This run uses the ASAP7 PDK with modified .lib files. The gates' delay, capacitance and power values were changed, so the results differ from those of the original ASAP7. The other PDK files (.lef, .gds, wire RC) are unchanged.

===== src/rtl/sysid_check_ctrl.sv =====
// Avalon-MM master that reads the system-ID slave (ID word, then build timestamp),
// compares both words against build-time constants and reports match/timeout status.
module sysid_check_ctrl #(
  parameter logic [31:0] EXPECTED_ID    = 32'd0,
  parameter logic [31:0] EXPECTED_TS    = 32'd1490652961,
  parameter int unsigned READ_LATENCY   = 0,
  parameter int unsigned TIMEOUT_CYCLES = 255
) (
  input  logic        clock,
  input  logic        reset_n,
  input  logic        start,
  output logic        avm_address,
  output logic        avm_read,
  input  logic        avm_waitrequest,
  input  logic [31:0] avm_readdata,
  output logic [31:0] id_value,
  output logic [31:0] ts_value,
  output logic        busy,
  output logic        done,
  output logic        id_match,
  output logic        ts_match,
  output logic        timeout_err
);

  localparam int unsigned STALL_W = 16;
  localparam int unsigned LAT_W   = 2;
  localparam int unsigned DATA_W  = 32;

  localparam logic [STALL_W-1:0] STALL_LAST = STALL_W'(TIMEOUT_CYCLES - 1);
  localparam logic [LAT_W-1:0]   LAT_LAST   = LAT_W'(READ_LATENCY);
  localparam bit                 HAS_LAT    = (READ_LATENCY != 0);

  typedef enum logic [2:0] {
    IDLE,
    RD_ID,
    WAIT_ID,
    RD_TS,
    WAIT_TS,
    FINISH,
    ABORT
  } state_t;

  state_t             state_q, state_d;
  logic [STALL_W-1:0] stall_q, stall_d;
  logic [LAT_W-1:0]   lat_q, lat_d;

  logic               read_d;
  logic               addr_d;
  logic [DATA_W-1:0]  id_d, ts_d;
  logic               busy_d, done_d, id_match_d, ts_match_d, timeout_err_d;
  logic               capture;
  logic               phase_ts;

  // Next-state and next-output logic
  always_comb begin
    state_d       = state_q;
    stall_d       = stall_q;
    lat_d         = lat_q;
    read_d        = avm_read;
    addr_d        = avm_address;
    id_d          = id_value;
    ts_d          = ts_value;
    done_d        = 1'b0;
    id_match_d    = id_match;
    ts_match_d    = ts_match;
    timeout_err_d = timeout_err;
    capture       = 1'b0;
    phase_ts      = (state_q == RD_TS) || (state_q == WAIT_TS);

    case (state_q)
      IDLE: begin
        if (start) begin
          state_d = RD_ID;
          addr_d  = 1'b0;
          stall_d = '0;
        end
      end

      // Read strobe is raised one cycle after entering a read state
      RD_ID, RD_TS: begin
        if (!avm_read) begin
          read_d = 1'b1;
        end else if (!avm_waitrequest) begin
          read_d = 1'b0;
          if (HAS_LAT) begin
            lat_d   = LAT_W'(1);
            state_d = phase_ts ? WAIT_TS : WAIT_ID;
          end else begin
            capture = 1'b1;
          end
        end else begin
          stall_d = stall_q + STALL_W'(1);
          if (stall_q == STALL_LAST) begin
            read_d  = 1'b0;
            state_d = ABORT;
          end
        end
      end

      WAIT_ID, WAIT_TS: begin
        if (lat_q == LAT_LAST) begin
          capture = 1'b1;
        end else begin
          lat_d = lat_q + LAT_W'(1);
        end
      end

      FINISH, ABORT: begin
        state_d = IDLE;
      end

      default: begin
        state_d = IDLE;
      end
    endcase

    if (capture) begin
      if (phase_ts) begin
        ts_d    = avm_readdata;
        state_d = FINISH;
      end else begin
        id_d    = avm_readdata;
        state_d = RD_TS;
        addr_d  = 1'b1;
        stall_d = '0;
      end
    end

    // Status only changes on the way into FINISH or ABORT
    if (state_d == FINISH) begin
      done_d        = 1'b1;
      id_match_d    = (id_d == EXPECTED_ID);
      ts_match_d    = (ts_d == EXPECTED_TS);
      timeout_err_d = 1'b0;
    end else if (state_d == ABORT) begin
      done_d        = 1'b1;
      id_match_d    = 1'b0;
      ts_match_d    = 1'b0;
      timeout_err_d = 1'b1;
    end

    busy_d = (state_d != IDLE);
  end

  // State and registered outputs; reset lands in RD_ID so a check starts automatically
  always_ff @(posedge clock) begin
    if (!reset_n) begin
      state_q     <= RD_ID;
      stall_q     <= '0;
      lat_q       <= '0;
      avm_read    <= 1'b0;
      avm_address <= 1'b0;
      id_value    <= '0;
      ts_value    <= '0;
      busy        <= 1'b1;
      done        <= 1'b0;
      id_match    <= 1'b0;
      ts_match    <= 1'b0;
      timeout_err <= 1'b0;
    end else begin
      state_q     <= state_d;
      stall_q     <= stall_d;
      lat_q       <= lat_d;
      avm_read    <= read_d;
      avm_address <= addr_d;
      id_value    <= id_d;
      ts_value    <= ts_d;
      busy        <= busy_d;
      done        <= done_d;
      id_match    <= id_match_d;
      ts_match    <= ts_match_d;
      timeout_err <= timeout_err_d;
    end
  end

endmodule


===== config.mk =====
export PLATFORM = asap7
export DESIGN_NAME = sysid_check_ctrl
export DESIGN_NICKNAME = d
export VERILOG_FILES = /design/src/rtl/sysid_check_ctrl.sv
export SDC_FILE = /design/constraint.sdc
export NUM_CORES = 1
export LEC_CHECK = 0
export ABC_AREA = 1
export BUFFER_PORTS_ARGS = -buffer_cell BUFx2_ASAP7_75t_R
export CAP_MARGIN = 20
export CELL_PAD_IN_SITES_DETAIL_PLACEMENT = 0
export CELL_PAD_IN_SITES_GLOBAL_PLACEMENT = 1
export CORE_MARGIN = 3
export CORE_UTILIZATION = 33
export CORNER = TC
export DETAILED_ROUTE_END_ITERATION = 16
export GPL_ROUTABILITY_DRIVEN = 0
export PLACE_DENSITY_LB_ADDON = 0.3
export SLEW_MARGIN = 30
export SYNTH_ARGS = -nofsm -noshare
export SYNTH_HDL_FRONTEND = slang
export SYNTH_SLANG_ARGS = --single-unit
export TC_NLDM_LIB_FILES = /design/modified/asap7sc7p5t_AO_RVT_TT_nldm_211120.lib /design/modified/asap7sc7p5t_INVBUF_RVT_TT_nldm_220122.lib /design/modified/asap7sc7p5t_OA_RVT_TT_nldm_211120.lib /design/modified/asap7sc7p5t_SIMPLE_RVT_TT_nldm_211120.lib /design/modified/asap7sc7p5t_SEQ_RVT_TT_nldm_220123.lib

===== constraint.sdc =====
# times in ps, capacitances in fF
create_clock -name clock -period 655 [get_ports clock]
set_input_delay 163.75 -clock clock [delete_from_list [all_inputs] [get_ports clock]]
set_output_delay 163.75 -clock clock [all_outputs]
set_load 10 [all_outputs]

===== asap7_excerpts/config.mk =====
# From asap7/config.mk (excerpt)
# The design's config.mk overrides what is set with ?=.
export DONT_USE_CELLS          = *x1p*_ASAP7* *xp*_ASAP7*
export DONT_USE_CELLS          += SDF* ICG*
export IO_PLACER_H             ?= M4
export IO_PLACER_V             ?= M5
export MIN_ROUTING_LAYER       ?= M2
export MIN_CLK_ROUTING_LAYER   ?= M4
export MAX_ROUTING_LAYER       ?= M7

===== asap7_excerpts/tech.lef =====
# From asap7/lef/asap7_tech_1x_201209.lef (excerpt)
LAYER M2
  TYPE ROUTING ;
  DIRECTION HORIZONTAL ;
  WIDTH 0.018 ;
  PITCH 0.045 0.036 ;
END M2
LAYER M3
  TYPE ROUTING ;
  DIRECTION VERTICAL ;
  PITCH 0.036 ;
  WIDTH 0.018 ;
END M3
LAYER M4
  TYPE ROUTING ;
  DIRECTION HORIZONTAL ;
  PITCH 0.048 ;
  WIDTH 0.024 ;
END M4
LAYER M5
  TYPE ROUTING ;
  DIRECTION VERTICAL ;
  PITCH 0.048 ;
  WIDTH 0.024 ;
END M5
LAYER M6
  TYPE ROUTING ;
  DIRECTION HORIZONTAL ;
  PITCH 0.064 ;
  WIDTH 0.032 ;
END M6
LAYER M7
  TYPE ROUTING ;
  DIRECTION VERTICAL ;
  PITCH 0.064 ;
  WIDTH 0.032 ;
  TYPE ROUTING ;
  DIRECTION VERTICAL ;
END M7
# From asap7/lef/asap7sc7p5t_28_R_1x_220121a.lef (excerpt)
SITE asap7sc7p5t
  CLASS CORE ;
  SIZE 0.054 BY 0.270 ;
END asap7sc7p5t

===== asap7_excerpts/setRC.tcl =====
# From asap7/setRC.tcl (excerpt)
# Resistance in kohm and capacitance in fF, per um of wire. Final timing uses extracted values instead.
set_layer_rc -layer M2 -resistance 4.62311E-02 -capacitance 1.84542E-01
set_layer_rc -layer M3 -resistance 3.63251E-02 -capacitance 1.53955E-01
set_layer_rc -layer M4 -resistance 2.03083E-02 -capacitance 1.89434E-01
set_layer_rc -layer M5 -resistance 1.93005E-02 -capacitance 1.71593E-01
set_layer_rc -layer M6 -resistance 1.18619E-02 -capacitance 1.76146E-01
set_layer_rc -layer M7 -resistance 1.25311E-02 -capacitance 1.47030E-01
set_wire_rc -signal -resistance 3.23151E-02 -capacitance 1.73323E-01
set_wire_rc -clock -resistance 5.13971E-02 -capacitance 1.44549E-01

===== asap7_excerpts/modified/cells.lib =====
/* Modified .lib (not the original ASAP7 values) */
/* Excerpt of the modified library that the flow read. It holds, for a selection of cell families,
   the type with the most total area after synthesis (run 1). It also covers part of the worst setup
   path after layout (run 1). Some of that path's arcs have their delay table, with only the index
   points near the path's slews and loads. Where several tables fit an arc's edges, the slowest sets
   its delay; tables that set no delay on this path are left out. The other tables are samples, cut
   to their first index points. Units and nominal conditions, the same in each file, are given once.
   Other cells, attributes and tables are omitted. */
/* /design/modified/asap7sc7p5t_AO_RVT_TT_nldm_211120.lib (modified) */
library (asap7sc7p5t_AO_RVT_TT_nldm_211120) {
  delay_model : table_lookup;
  capacitive_load_unit (1,ff);
  leakage_power_unit : "1pW";
  time_unit : "1ps";
  voltage_unit : "1V";
  nom_voltage : 0.7;
  lu_table_template (delay_template_7x7_x1) {
    variable_1 : input_net_transition;
    variable_2 : total_output_net_capacitance;
  }
  cell (AO21x1_ASAP7_75t_R) {
    area : 0.08748;
    leakage_power () {
      value : 57.0265;
    }
    pin (Y) {
      direction : output;
      function : "(A1 * A2) + (B)";
    }
    pin (A1) {
      direction : input;
      capacitance : 0.544905;
      rise_capacitance : 0.544905;
      fall_capacitance : 0.536529;
    }
    pin (A2) {
      direction : input;
      capacitance : 0.55862;
      rise_capacitance : 0.55862;
      fall_capacitance : 0.558218;
    }
    pin (B) {
      direction : input;
      capacitance : 0.559322;
      rise_capacitance : 0.55322;
      fall_capacitance : 0.559322;
    }
  }
  cell (AOI21x1_ASAP7_75t_R) {
    area : 0.11664;
    pin (Y) {
      direction : output;
      function : "(!A1 * !B) + (!A2 * !B)";
      timing () {
        related_pin : "B";
        timing_sense : negative_unate;
        timing_type : combinational;
        when : "(A1 * !A2)";
        cell_rise (delay_template_7x7_x1) {
          index_1 ("40, 80");
          index_2 ("5.76, 11.52, 23.04");
          values ( \
            "41.0904, 63.1109, 107.129", \
            "53.6049, 76.7526, 120.182" \
          );
        }
      }
    }
    pin (A1) {
      direction : input;
      capacitance : 1.09027;
      rise_capacitance : 1.07685;
      fall_capacitance : 1.09027;
    }
    pin (A2) {
      direction : input;
      capacitance : 0.944023;
      rise_capacitance : 0.944023;
      fall_capacitance : 0.943216;
    }
    pin (B) {
      direction : input;
      capacitance : 1.11168;
      rise_capacitance : 1.11168;
      fall_capacitance : 1.10975;
    }
  }
}
/* /design/modified/asap7sc7p5t_INVBUF_RVT_TT_nldm_220122.lib (modified) */
library (asap7sc7p5t_INVBUF_RVT_TT_nldm_211120) {
  lu_table_template (delay_template_7x7_x1) {
    variable_1 : input_net_transition;
    variable_2 : total_output_net_capacitance;
  }
  cell (BUFx2_ASAP7_75t_R) {
    area : 0.0729;
    leakage_power () {
      value : 57.2989;
    }
    pin (Y) {
      direction : output;
      function : "A";
    }
    pin (A) {
      direction : input;
      capacitance : 0.395366;
      rise_capacitance : 0.395366;
      fall_capacitance : 0.39533;
    }
  }
  cell (BUFx3_ASAP7_75t_R) {
    area : 0.08748;
    pin (Y) {
      direction : output;
      function : "A";
      timing () {
        related_pin : "A";
        timing_sense : positive_unate;
        timing_type : combinational;
        cell_rise (delay_template_7x7_x1) {
          index_1 ("80, 160");
          index_2 ("11.52, 23.04, 46.08");
          values ( \
            "46.9881, 62.2136, 92.3752", \
            "56.7138, 71.887, 102.155" \
          );
        }
      }
    }
    pin (A) {
      direction : input;
      capacitance : 0.465897;
      rise_capacitance : 0.465897;
      fall_capacitance : 0.465879;
    }
  }
  cell (INVx1_ASAP7_75t_R) {
    area : 0.04374;
    leakage_power () {
      value : 42.4618;
    }
    pin (Y) {
      direction : output;
      function : "!A";
    }
    pin (A) {
      direction : input;
      capacitance : 0.557935;
      rise_capacitance : 0.557935;
      fall_capacitance : 0.557682;
    }
  }
  cell (INVx2_ASAP7_75t_R) {
    area : 0.05832;
    pin (Y) {
      direction : output;
      function : "!A";
      timing () {
        related_pin : "A";
        timing_sense : negative_unate;
        timing_type : combinational;
        cell_fall (delay_template_7x7_x1) {
          index_1 ("20, 40");
          index_2 ("1.44, 2.88");
          values ( \
            "7.96392, 10.7712", \
            "10.4578, 14.338" \
          );
        }
      }
    }
    pin (A) {
      direction : input;
      capacitance : 1.07353;
      rise_capacitance : 1.07353;
      fall_capacitance : 1.07245;
    }
  }
}
/* /design/modified/asap7sc7p5t_OA_RVT_TT_nldm_211120.lib (modified) */
library (asap7sc7p5t_OA_RVT_TT_nldm_211120) {
  lu_table_template (delay_template_7x7_x1) {
    variable_1 : input_net_transition;
    variable_2 : total_output_net_capacitance;
  }
  power_lut_template (power_template_7x7_x1) {
    variable_1 : input_transition_time;
    variable_2 : total_output_net_capacitance;
  }
  cell (OAI21x1_ASAP7_75t_R) {
    area : 0.11664;
    leakage_power () {
      value : 78.4476;
    }
    pin (Y) {
      direction : output;
      function : "(!A1 * !A2) + (!B)";
      timing () {
        related_pin : "A2";
        timing_sense : negative_unate;
        timing_type : combinational;
        cell_fall (delay_template_7x7_x1) {
          index_1 ("10, 20, 40");
          index_2 ("0.72, 1.44");
          values ( \
            "6.03925, 7.43021", \
            "7.33861, 8.90875", \
            "9.28099, 11.1777" \
          );
        }
      }
      internal_power () {
        related_pin : "B";
        when : "(!A1 * A2)";
        rise_power (power_template_7x7_x1) {
          index_1 ("5, 10");
          index_2 ("0.72, 1.44");
          values ( \
            "0.20401, 0.206201", \
            "0.198067, 0.202036" \
          );
        }
      }
    }
    pin (A1) {
      direction : input;
      capacitance : 1.04566;
      rise_capacitance : 1.04566;
      fall_capacitance : 1.03123;
    }
    pin (A2) {
      direction : input;
      capacitance : 0.895347;
      rise_capacitance : 0.895347;
      fall_capacitance : 0.895277;
    }
    pin (B) {
      direction : input;
      capacitance : 1.17565;
      rise_capacitance : 1.17364;
      fall_capacitance : 1.17565;
    }
  }
}
/* /design/modified/asap7sc7p5t_SIMPLE_RVT_TT_nldm_211120.lib (modified) */
library (asap7sc7p5t_SIMPLE_RVT_TT_nldm_211120) {
  lu_table_template (delay_template_7x7_x1) {
    variable_1 : input_net_transition;
    variable_2 : total_output_net_capacitance;
  }
  power_lut_template (power_template_7x7_x1) {
    variable_1 : input_transition_time;
    variable_2 : total_output_net_capacitance;
  }
  cell (AND2x2_ASAP7_75t_R) {
    area : 0.08748;
    leakage_power () {
      value : 65.9058;
    }
    pin (Y) {
      direction : output;
      function : "(A * B)";
      timing () {
        related_pin : "A";
        timing_sense : positive_unate;
        timing_type : combinational;
        cell_rise (delay_template_7x7_x1) {
          index_1 ("5, 10");
          index_2 ("1.44, 2.88");
          values ( \
            "18.2481, 21.613", \
            "19.3856, 22.7404" \
          );
        }
      }
    }
    pin (A) {
      direction : input;
      capacitance : 0.347995;
      rise_capacitance : 0.347995;
      fall_capacitance : 0.338474;
    }
    pin (B) {
      direction : input;
      capacitance : 0.378952;
      rise_capacitance : 0.378738;
      fall_capacitance : 0.378952;
    }
  }
  cell (NAND2x1_ASAP7_75t_R) {
    area : 0.08748;
    leakage_power () {
      value : 73.9008;
    }
    pin (Y) {
      direction : output;
      function : "(!A) + (!B)";
      timing () {
        related_pin : "B";
        timing_sense : negative_unate;
        timing_type : combinational;
        cell_rise (delay_template_7x7_x1) {
          index_1 ("5, 10, 20, 40");
          index_2 ("0.72, 1.44");
          values ( \
            "6.56682, 8.95643", \
            "7.92636, 10.2715", \
            "10.3806, 13.0883", \
            "13.8652, 17.5596" \
          );
        }
      }
      internal_power () {
        related_pin : "B";
        rise_power (power_template_7x7_x1) {
          index_1 ("5, 10, 20");
          index_2 ("0.72, 1.44, 2.88");
          values ( \
            "0.151238, 0.157254, 0.162127", \
            "0.145288, 0.150002, 0.155454", \
            "0.139402, 0.142989, 0.148422" \
          );
        }
      }
    }
    pin (A) {
      direction : input;
      capacitance : 0.851557;
      rise_capacitance : 0.851557;
      fall_capacitance : 0.820415;
    }
    pin (B) {
      direction : input;
      capacitance : 0.851685;
      rise_capacitance : 0.850405;
      fall_capacitance : 0.851685;
    }
  }
  cell (NOR2x1_ASAP7_75t_R) {
    area : 0.08748;
    leakage_power () {
      value : 41.0314;
    }
    pin (Y) {
      direction : output;
      function : "(!A * !B)";
      timing () {
        related_pin : "B";
        timing_sense : negative_unate;
        timing_type : combinational;
        cell_fall (delay_template_7x7_x1) {
          index_1 ("10, 20");
          index_2 ("0.72, 1.44");
          values ( \
            "10.3294, 13.1575", \
            "13.3176, 16.9109" \
          );
        }
      }
    }
    pin (A) {
      direction : input;
      capacitance : 0.680925;
      rise_capacitance : 0.655345;
      fall_capacitance : 0.680925;
    }
    pin (B) {
      direction : input;
      capacitance : 0.691682;
      rise_capacitance : 0.691682;
      fall_capacitance : 0.690003;
    }
  }
  cell (OR3x1_ASAP7_75t_R) {
    area : 0.08748;
    leakage_power () {
      value : 80.0171;
    }
    pin (Y) {
      direction : output;
      function : "(A) + (B) + (C)";
      timing () {
        related_pin : "A";
        timing_sense : positive_unate;
        timing_type : combinational;
        cell_rise (delay_template_7x7_x1) {
          index_1 ("5, 10");
          index_2 ("0.72, 1.44");
          values ( \
            "10.3777, 12.7647", \
            "11.6847, 14.0672" \
          );
        }
      }
    }
    pin (A) {
      direction : input;
      capacitance : 0.479122;
      rise_capacitance : 0.479122;
      fall_capacitance : 0.477424;
    }
    pin (B) {
      direction : input;
      capacitance : 0.44798;
      rise_capacitance : 0.438812;
      fall_capacitance : 0.44798;
    }
    pin (C) {
      direction : input;
      capacitance : 0.448212;
      rise_capacitance : 0.438188;
      fall_capacitance : 0.448212;
    }
  }
}
/* /design/modified/asap7sc7p5t_SEQ_RVT_TT_nldm_220123.lib (modified) */
library (asap7sc7p5t_SEQ_RVT_TT_nldm_220123) {
  lu_table_template (delay_template_7x7) {
    variable_1 : input_net_transition;
    variable_2 : total_output_net_capacitance;
  }
  power_lut_template (passive_power_template_7x1) {
    variable_1 : input_transition_time;
  }
  cell (DFFHQNx1_ASAP7_75t_R) {
    area : 0.2916;
    leakage_power () {
      value : 130.95;
    }
    pin (QN) {
      direction : output;
      function : "IQN";
      timing () {
        related_pin : "CLK";
        timing_sense : non_unate;
        timing_type : rising_edge;
        cell_fall (delay_template_7x7) {
          index_1 ("20, 40");
          index_2 ("5.76, 11.52");
          values ( \
            "90.1332, 114.481", \
            "96.7765, 121.142" \
          );
        }
      }
    }
    pin (CLK) {
      direction : input;
      capacitance : 0.465241;
      rise_capacitance : 0.464978;
      fall_capacitance : 0.465241;
      internal_power () {
        when : "(!D * !QN)";
        fall_power (passive_power_template_7x1) {
          index_1 ("5, 10, 20");
          values ( \
            "0.309872, 0.308019, 0.304833" \
          );
        }
      }
    }
    pin (D) {
      direction : input;
      capacitance : 0.547646;
      rise_capacitance : 0.547646;
      fall_capacitance : 0.544592;
    }
    ff (IQN,IQNN) {
      clocked_on : "CLK";
      next_state : "!D";
    }
  }
}

# results with the modified .lib
## Cells and area after synthesis (run 1), for the excerpt's cell types

Cells by type:

| cell type | number | area (um2) |
|---|---|---|
| DFFHQNx1 | 92 | 26.827 |
| OAI21x1 | 112 | 13.064 |
| NAND2x1 | 98 | 8.573 |
| INVx1 | 153 | 6.692 |
| NOR2x1 | 61 | 5.336 |
| AND2x2 | 34 | 2.974 |
| BUFx2 | 29 | 2.114 |
| OR3x1 | 17 | 1.487 |
| BUFx3 | 13 | 1.137 |
| AO21x1 | 9 | 0.787 |
| AOI21x1 | 4 | 0.467 |
| INVx2 | 4 | 0.233 |
| types not in the excerpt (17) | 111 | 15.732 |
| all cells | 737 | 85.424 |

## Worst setup path after layout (run 1), arc by arc

Loads are pin plus wire capacitance. Wire resistance can move a delay away from a plain table lookup.

- Kind: register to register
- Launch clock arrival: 63.0 ps

Arcs:

| cell type | arc | edges | input wire delay (ps) | input transition (ps) | fanout | load (fF) | cell delay (ps) | arrival at the output (ps) |
|---|---|---|---|---|---|---|---|---|
| DFFHQNx1 | CLK -> QN | rise -> fall | 0.0 | 28.8 | 6 | 8.24 | 103.2 | 166.1 |
| NAND2x2 | A -> Y | fall -> rise | 0.8 | 85.1 | 16 | 14.38 | 48.8 | 215.7 |
| NOR2x2 | A -> Y | rise -> fall | 6.0 | 70.5 | 4 | 4.82 | 37.1 | 258.9 |
| AOI21x1 | B -> Y | fall -> rise | 0.7 | 40.9 | 15 | 15.65 | 77.2 | 336.8 |
| BUFx3 | A -> Y | rise -> rise | 3.4 | 147.3 | 17 | 20.49 | 64.6 | 404.8 |
| OAI21x1 | A1 -> Y | rise -> fall | 6.8 | 72.1 | 2 | 1.76 | 13.8 | 425.4 |
| NAND2x1 | A -> Y | fall -> rise | 0.2 | 16.1 | 1 | 0.75 | 11.3 | 436.8 |
| NOR2x1 | B -> Y | rise -> fall | 0.1 | 11.5 | 1 | 0.95 | 11.7 | 448.6 |
| NAND2x1 | B -> Y | fall -> rise | 0.1 | 16.5 | 1 | 0.77 | 9.7 | 458.4 |
| NOR2x1 | B -> Y | rise -> fall | 0.1 | 10.6 | 1 | 1.21 | 12.4 | 470.8 |
| NAND2x1 | B -> Y | fall -> rise | 0.2 | 18.8 | 1 | 1.13 | 11.6 | 482.5 |
| OAI21x1 | A2 -> Y | rise -> fall | 0.1 | 13.9 | 1 | 0.93 | 7.0 | 489.7 |
| NAND2x1 | B -> Y | fall -> rise | 0.0 | 8.3 | 1 | 1.14 | 8.8 | 498.5 |
| INVx2 | A -> Y | rise -> fall | 0.1 | 28.8 | 1 | 0.82 | 7.6 | 506.2 |

- Arrival time: 506.3 ps
- Data required time: 716.9 ps
- Setup slack: 210.5 ps

# results with the modified .lib
==> results.py, run 1 <==
metrics = {
    "yosys": {
        "yosys-top-cells-area": "DFFHQNx1 (31%), OAI21x1 (15%), NAND2x1 (10%)",
        "synthesis.instances": 737,
        "synth.net_count": 773,
        "yosysWarnings": 1,
        "synth_most_common_cell": "INVx1",
        "syn_area_per_cell_sq_um": 0.1159,
        "synth_ff_type": "DFFHQNx1",
        "synth_seq_cells": 92,
        "synth_area_sq_um": 85.42,
        "seq_area_frac_synth": 0.3140,
        "yosysTopAreaCell": "DFFHQNx1",
        "async_flop_share": 0,
        "ys_top_cells_by_count": "INVx1 (153), OAI21x1 (112), NAND2x1 (98), DFFHQNx1 (92), NOR2x1 (61)",
        "synth_cell_types": 29,
        "synth_top_area_share": 0.3140,
    },
    "drt": {
        "totalWireLength_um": 2053,
        "postRouteAntennaNets": 0,
        "first_pass_iters": 4,
        "drt_iter0_drc": 104,
        "vias_per_cell": 6.129,
        "wl_per_cell_um": 2.215,
        "post-route-drc-count": 0,
        "vias": 5682,
    },
    "power": {
        "power.total_uw": 319.6,
        "power_density_nw_per_um2": 3378,
        "p_leak_nw": 50.11,
        "pwr-share-comb": 0.384,
        "p_int_uw": 152.6,
        "vdd_drop_max_mv": 1.308,
        "sequentialPowerShare": 0.326,
        "switchingPower_uw": 166.9,
        "swShare": 0.5223,
        "power.share.clock": 0.291,
    },
    "cells_and_area": {
        "multiInputGateArea_sq_um": 46.55,
        "regArea_sq_um": 26.83,
        "syn2layout_area_growth_pct": 10.75,
        "fillers": 1330,
        "nets": 842,
        "diodes": 0,
        "drive_above_1_share": 0.2380,
    },
    "clock_network": {
        "root_buffer": "BUFx4",
        "cts-resized-gates": 0,
        "clk_path_buf_depth": 2,
        "cts_setup_buffers": 0,
        "clkTransAtPathRegs_ps": 35,
        "cts_tree": "done",
        "postCtsHoldBufs": 0,
        "cts_buffers": 9,
        "clk_latency_ps": 67,
        "cts.sinks": 92,
        "ctsHtreeMaxLevel": 3,
    },
    "placement": {
        "io_buffers": 106,
        "hpwl_um": 1598,
        "place_ws_ps": 183.4,
    },
    "sta": {
        "hold_violations": 0,
        "rsz0062_at_grt": "false",
        "finalCritPeriodShare": 0.6786,
        "worst_slack_ps": 210.5,
        "max_slew_margin": 0.3854,
        "fmax_mhz": 2250,
        "period_minus_slack_ps": 444.5,
        "tns_ps": 0,
        "drv_slew": 0,
        "finalSetupViolCount": 0,
        "worstMarginPinSlew_ps": 196.7,
        "finClkSkew_ps": 6.339,
    },
    "worst_setup_path": {
        "crit_fanout": 17,
        "arrival_ps": 506,
        "start_kind": "register",
        "crit_path_end_kind": "register",
        "crit_type": "reg -> reg",
        "critPathRequiredTime_ps": 717,
    },
    "die": {
        "die_w_um": 22.09,
        "fp.coreArea_sq_um": 251.2,
        "io_pins": 107,
        "start_util": 0.3401,
        "fp.dieH_um": 22.09,
        "num_rows": 58,
        "fp.dieArea_sq_um": 487.9,
    },
    "job": {
        "cap_violations": 0,
    },
    "global_route": {
        "grt_pass1_vias": 5414,
        "grt.busiest_layer": "M2",
        "grt_util_m4": 0.02512,
        "grt_overflow": 0,
        "grt_usage": 0.05101,
        "grt_max_degree": 43,
        "grt_util_m3": 0.09043,
        "grt_pass1_wl_um": 3112,
        "grt_util_m2": 0.1185,
    },
    "min_path": {
        "hp-class": "reg -> reg",
    },
    "run_status": {
        "run_status": "completed",
    },
}
==> worst max-delay path, stage by stage (launching register included) <==
cell      delay, ps
DFFHQNx1        103
NAND2x2          49
NOR2x2           37
AOI21x1          77
BUFx3            65
OAI21x1          14
NAND2x1          11
NOR2x1           12
NAND2x1          10
NOR2x1           12
NAND2x1          12
OAI21x1           7
NAND2x1           9
INVx2             8
==> cells in the final DEF (no fill, tap or decap), types with 3 or more instances in the layout <==
cell type / count
AND2x2: 34
AND3x1: 5
AO21x1: 9
AOI21x1: 4
BUFx2: 106
BUFx3: 5
BUFx4: 9
DFFHQNx1: 92
INVx1: 153
INVx2: 4
INVx3: 4
NAND2x1: 98
NAND2x2: 5
NAND3x1: 52
NOR2x1: 61
OA211x2: 12
OAI21x1: 112
OR3x1: 17
OR4x1: 3
OR5x1: 6
==> cell families after synthesis <==
kind of cell / after synthesis / share of synthesized area
compound gates: 142 / 0.1906
flops: 92 / 0.3140
simple gates: 289 / 0.3543
buf+inv: 214 / 0.1410
==> registers in the layout (all words and copies together), names as in the netlist, 2 cells and up <==
name and count:
id_value 32, lat_q 2, stall_q 16, state_q 3
ts_value 32
==> power groups by stage <==
stage	clock network (mW)	registers [mW]	logic, mW
after global placement	0	0.108	0.125
after detailed placement	0	0.108	0.125
after global routing	0.100	0.105	0.131
final	0.0930	0.104	0.123
after CTS	0.0955	0.104	0.125
after floorplan	0	0.107	0.107
==> routing by layer <==
layer,share of wire,up-vias,wire [um]
M7,0,-,0
M6,0,0,0
M5,0.038,0,77
M4,0.092,61,189
M3,0.43,215,874
M2,0.44,3006,910
M1,-,2400,-
==> area by class of cell <==
class | count | share of cell area
timing repair buffer | 111 | 0.08630
sequential | 92 | 0.2836
tap | 116 | 0.03575
multi-input combinational | 431 | 0.4921
clock buffer | 10 | 0.01187
clock inverter | 6 | 0.01418
inverter | 161 | 0.07628
==> per-stage QoR <==
stage          hold WS, ps  area [sq um]  utilization  cells
6_report             66.05         94.61       0.3767    927
3_5_place_dp         67.66         92.15       0.3669    911
2_1_floorplan        65.66         85.42            -    737
3_3_place_gp         67.38         92.15       0.3669    911
4_1_cts              66.89         94.61       0.3767    927
5_1_grt              69.30         94.61       0.3767    927
==> worst paths after layout <==
path / startpoint / end / slack, ps / depth (start not counted)
worst max-delay path: state_q[2] / id_match / 211 / 13
worst min-delay path: ts_value[11] / ts_value[11] / 66 / 3
worst max register to register: state_q[2] / id_match / 211 / 13
worst min register to register: ts_value[11] / ts_value[11] / 66 / 3
Note: power is estimated with default switching activity, not from simulation.
==> run 2, diff against run 1 <==
--- a/config.mk
+++ b/config.mk
@@ -5,7 +5,7 @@
 export SDC_FILE = /design/constraint.sdc
 export NUM_CORES = 1
 export LEC_CHECK = 0
-export ABC_AREA = 1
+export ABC_AREA = 0
 export BUFFER_PORTS_ARGS = -buffer_cell BUFx2_ASAP7_75t_R
 export CAP_MARGIN = 20
 export CELL_PAD_IN_SITES_DETAIL_PLACEMENT = 0
==> constraint.sdc (replaced) <==
# times in ps, capacitances in fF
create_clock -name clock -period 372 [get_ports clock]
set_input_delay 93 -clock clock [delete_from_list [all_inputs] [get_ports clock]]
set_output_delay 93 -clock clock [all_outputs]
set_load 10 [all_outputs]
# results with the modified .lib
==> run 2 against run 1 <==
Register-to-register slack worse by 140 ps; area after synthesis is 20% lower; synthesized cell count is 22% lower; non-clock buffer count stayed put; critical path depth is 7 lower; routed wire length is 16% lower; clock skew is 1.8 ps lower; combinational power is 26% higher; total power is 72% higher; worst setup slack worse by 140 ps; global-route usage is 0.16 points lower.
==> results.py, run 2 <==
metrics = {
    "run_status": {
        "run_status": "completed",
    },
    "drt": {
        "wl_per_cell_um": 2.436,
        "first_pass_iters": 3,
        "postRouteAntennaNets": 0,
        "totalWireLength_um": 1720,
        "drt_iter0_drc": 89,
        "vias": 4665,
        "post-route-drc-count": 0,
        "vias_per_cell": 6.608,
    },
    "worst_setup_path": {
        "r2r_end": "ts_value[1]",
        "slowest_stage": "DFFHQNx1",
        "worst_r2r_path_depth": 6,
        "rr_startpoint": "state_q[2]",
        "crit_type": "reg -> reg",
        "critPathRequiredTime_ps": 422,
        "arrival_ps": 355,
        "r2r_setup_slack_ps": 67,
        "crit_fanout": 25,
        "crit_path_end_kind": "register",
        "max_stage_delay_ps": 99,
        "crit_chain": "INVx4 > OR4x1 > AO22x2 > BUFx3 > NAND2x1 > OA211x2",
        "start_kind": "register",
    },
    "clock_network": {
        "clkTransAtPathRegs_ps": 29,
        "postCtsHoldBufs": 0,
        "ctsHtreeMaxLevel": 3,
        "cts_tree": "done",
        "cts_setup_buffers": 0,
        "cts_buffers": 9,
        "cts-resized-gates": 0,
        "cts.sinks": 92,
        "clk_latency_ps": 64,
        "root_buffer": "BUFx4",
        "clk_path_buf_depth": 2,
    },
    "sta": {
        "drv_slew": 0,
        "period_minus_slack_ps": 305.4,
        "worstMarginPinSlew_ps": 152.2,
        "max_slew_margin": 0.5244,
        "fmax_mhz": 3275,
        "timing.hold.ws_ps": 45.23,
        "hold_violations": 0,
        "tns_ps": 0,
        "worst_slack_ps": 66.64,
        "finalCritPeriodShare": 0.8209,
        "rsz0062_at_grt": "false",
        "finClkSkew_ps": 4.559,
        "finalSetupViolCount": 0,
    },
    "global_route": {
        "grt_usage": 0.04937,
        "grt_pass1_wl_um": 2511,
        "grt_max_degree": 73,
        "grt_overflow": 0,
        "grt_pass1_vias": 4268,
    },
    "die": {
        "fp.coreArea_sq_um": 200.9,
        "start_util": 0.3381,
        "fp.dieArea_sq_um": 414.0,
        "num_rows": 52,
        "die_w_um": 20.35,
        "fp.dieH_um": 20.35,
        "io_pins": 107,
    },
    "placement": {
        "io_buffers": 106,
        "place_ws_ps": 59.22,
        "placed_area_sq_um": 70.99,
        "hpwl_um": 1349,
        "place_inst": 690,
    },
    "cells_and_area": {
        "fin_util": 0.3681,
        "nets": 633,
        "final_cell_mix": "BUFx2 (106), INVx1 (101), DFFHQNx1 (92)",
        "final_common_cell": "BUFx2",
        "diodes": 0,
        "instances_no_fill": 706,
        "top_regs": "id_value: 32 flops, ts_value: 32 flops, stall_q: 16 flops",
        "post-route-cell-area_sq_um": 73.95,
        "syn2layout_area_growth_pct": 8.865,
        "drive_above_1_share": 0.3887,
    },
    "yosys": {
        "yosysTopAreaCell": "DFFHQNx1",
        "synth_top_area_share": 0.3949,
        "syn_area_per_cell_sq_um": 0.1175,
        "synthesis.instances": 578,
        "synth.net_count": 614,
        "synth_cell_types": 32,
        "yosys-top-cells-area": "DFFHQNx1 (39%), OA211x2 (12%), NAND2x1 (10%)",
        "synth_seq_cells": 92,
        "ys_top_cells_by_count": "INVx1 (101), DFFHQNx1 (92), NAND2x1 (78), BUFx2 (70), OA211x2 (68)",
        "seq_area_frac_synth": 0.3949,
        "synth_area_sq_um": 67.93,
        "yosysWarnings": 1,
        "async_flop_share": 0,
        "synth_ff_type": "DFFHQNx1",
        "synth_most_common_cell": "INVx1",
    },
    "power": {
        "power.total_uw": 549.5,
        "p_leak_nw": 40.25,
        "vdd_drop_max_mv": 1.977,
        "power_density_nw_per_um2": 7431,
    },
    "min_path": {
        "hp-class": "in -> reg",
        "min_from": "avm_readdata[16]",
        "hold-path-cell-count": 2,
        "min_to": "id_value[16]",
    },
    "job": {
        "cap_violations": 0,
    },
}
-- run 2: per-layer routing --
layer  track usage  wire length (um)
M2          0.1044               683
M3         0.08791               745
M4         0.02602               172
M5         0.02519               118
M6               0                 0
M7               0                 0
-- run 2: critical path: cells and delay by family, from the launching register on --
kind / cells / cell delay [ps]
AO/OA/AOI/OAI: 2 / 70
buffers and inverters: 2 / 64
flip-flops: 1 / 99
AND/OR/NAND/NOR: 2 / 53
-- run 2: cell type report --
cell class	instances	area, sq um
inverter	102	4.505
fill	1064	127.0
multi-input combinational	281	28.34
clock buffer	14	2.522
clock inverter	2	0.4374
tap	104	3.033
timing repair buffer	111	8.281
sequential	92	26.83
-- run 2: cells by family after synthesis --
logic type / after synthesis / synth area share
DFF: 92 / 0.3949
buffers and inverters: 205 / 0.1882
and+or+nand+nor: 181 / 0.2460
AOI/OAI and AO/OA: 98 / 0.1661
xor gates and xnor gates: 2 / 0.004722
-- run 2: worst max path at each step --
stage / startpoint / depth (start not counted) / slack [ps] / end
after floorplan: avm_waitrequest / 7 / 85 / stall_q[15]
after global placement: avm_waitrequest / 7 / 62 / stall_q[15]
after detailed placement: avm_waitrequest / 7 / 59 / stall_q[15]
final: state_q[2] / 6 / 67 / ts_value[1]
after CTS: state_q[2] / 6 / 68 / ts_value[0]
after global routing: state_q[2] / 6 / 54 / ts_value[5]
-- run 2: where the power goes --
part	total [mW]	switching [mW]	internal [mW]	leakage (nW)
logic	0.155	0.111	0.0433	26.9
registers	0.187	0.0146	0.172	11.6
clock network	0.208	0.102	0.106	1.76
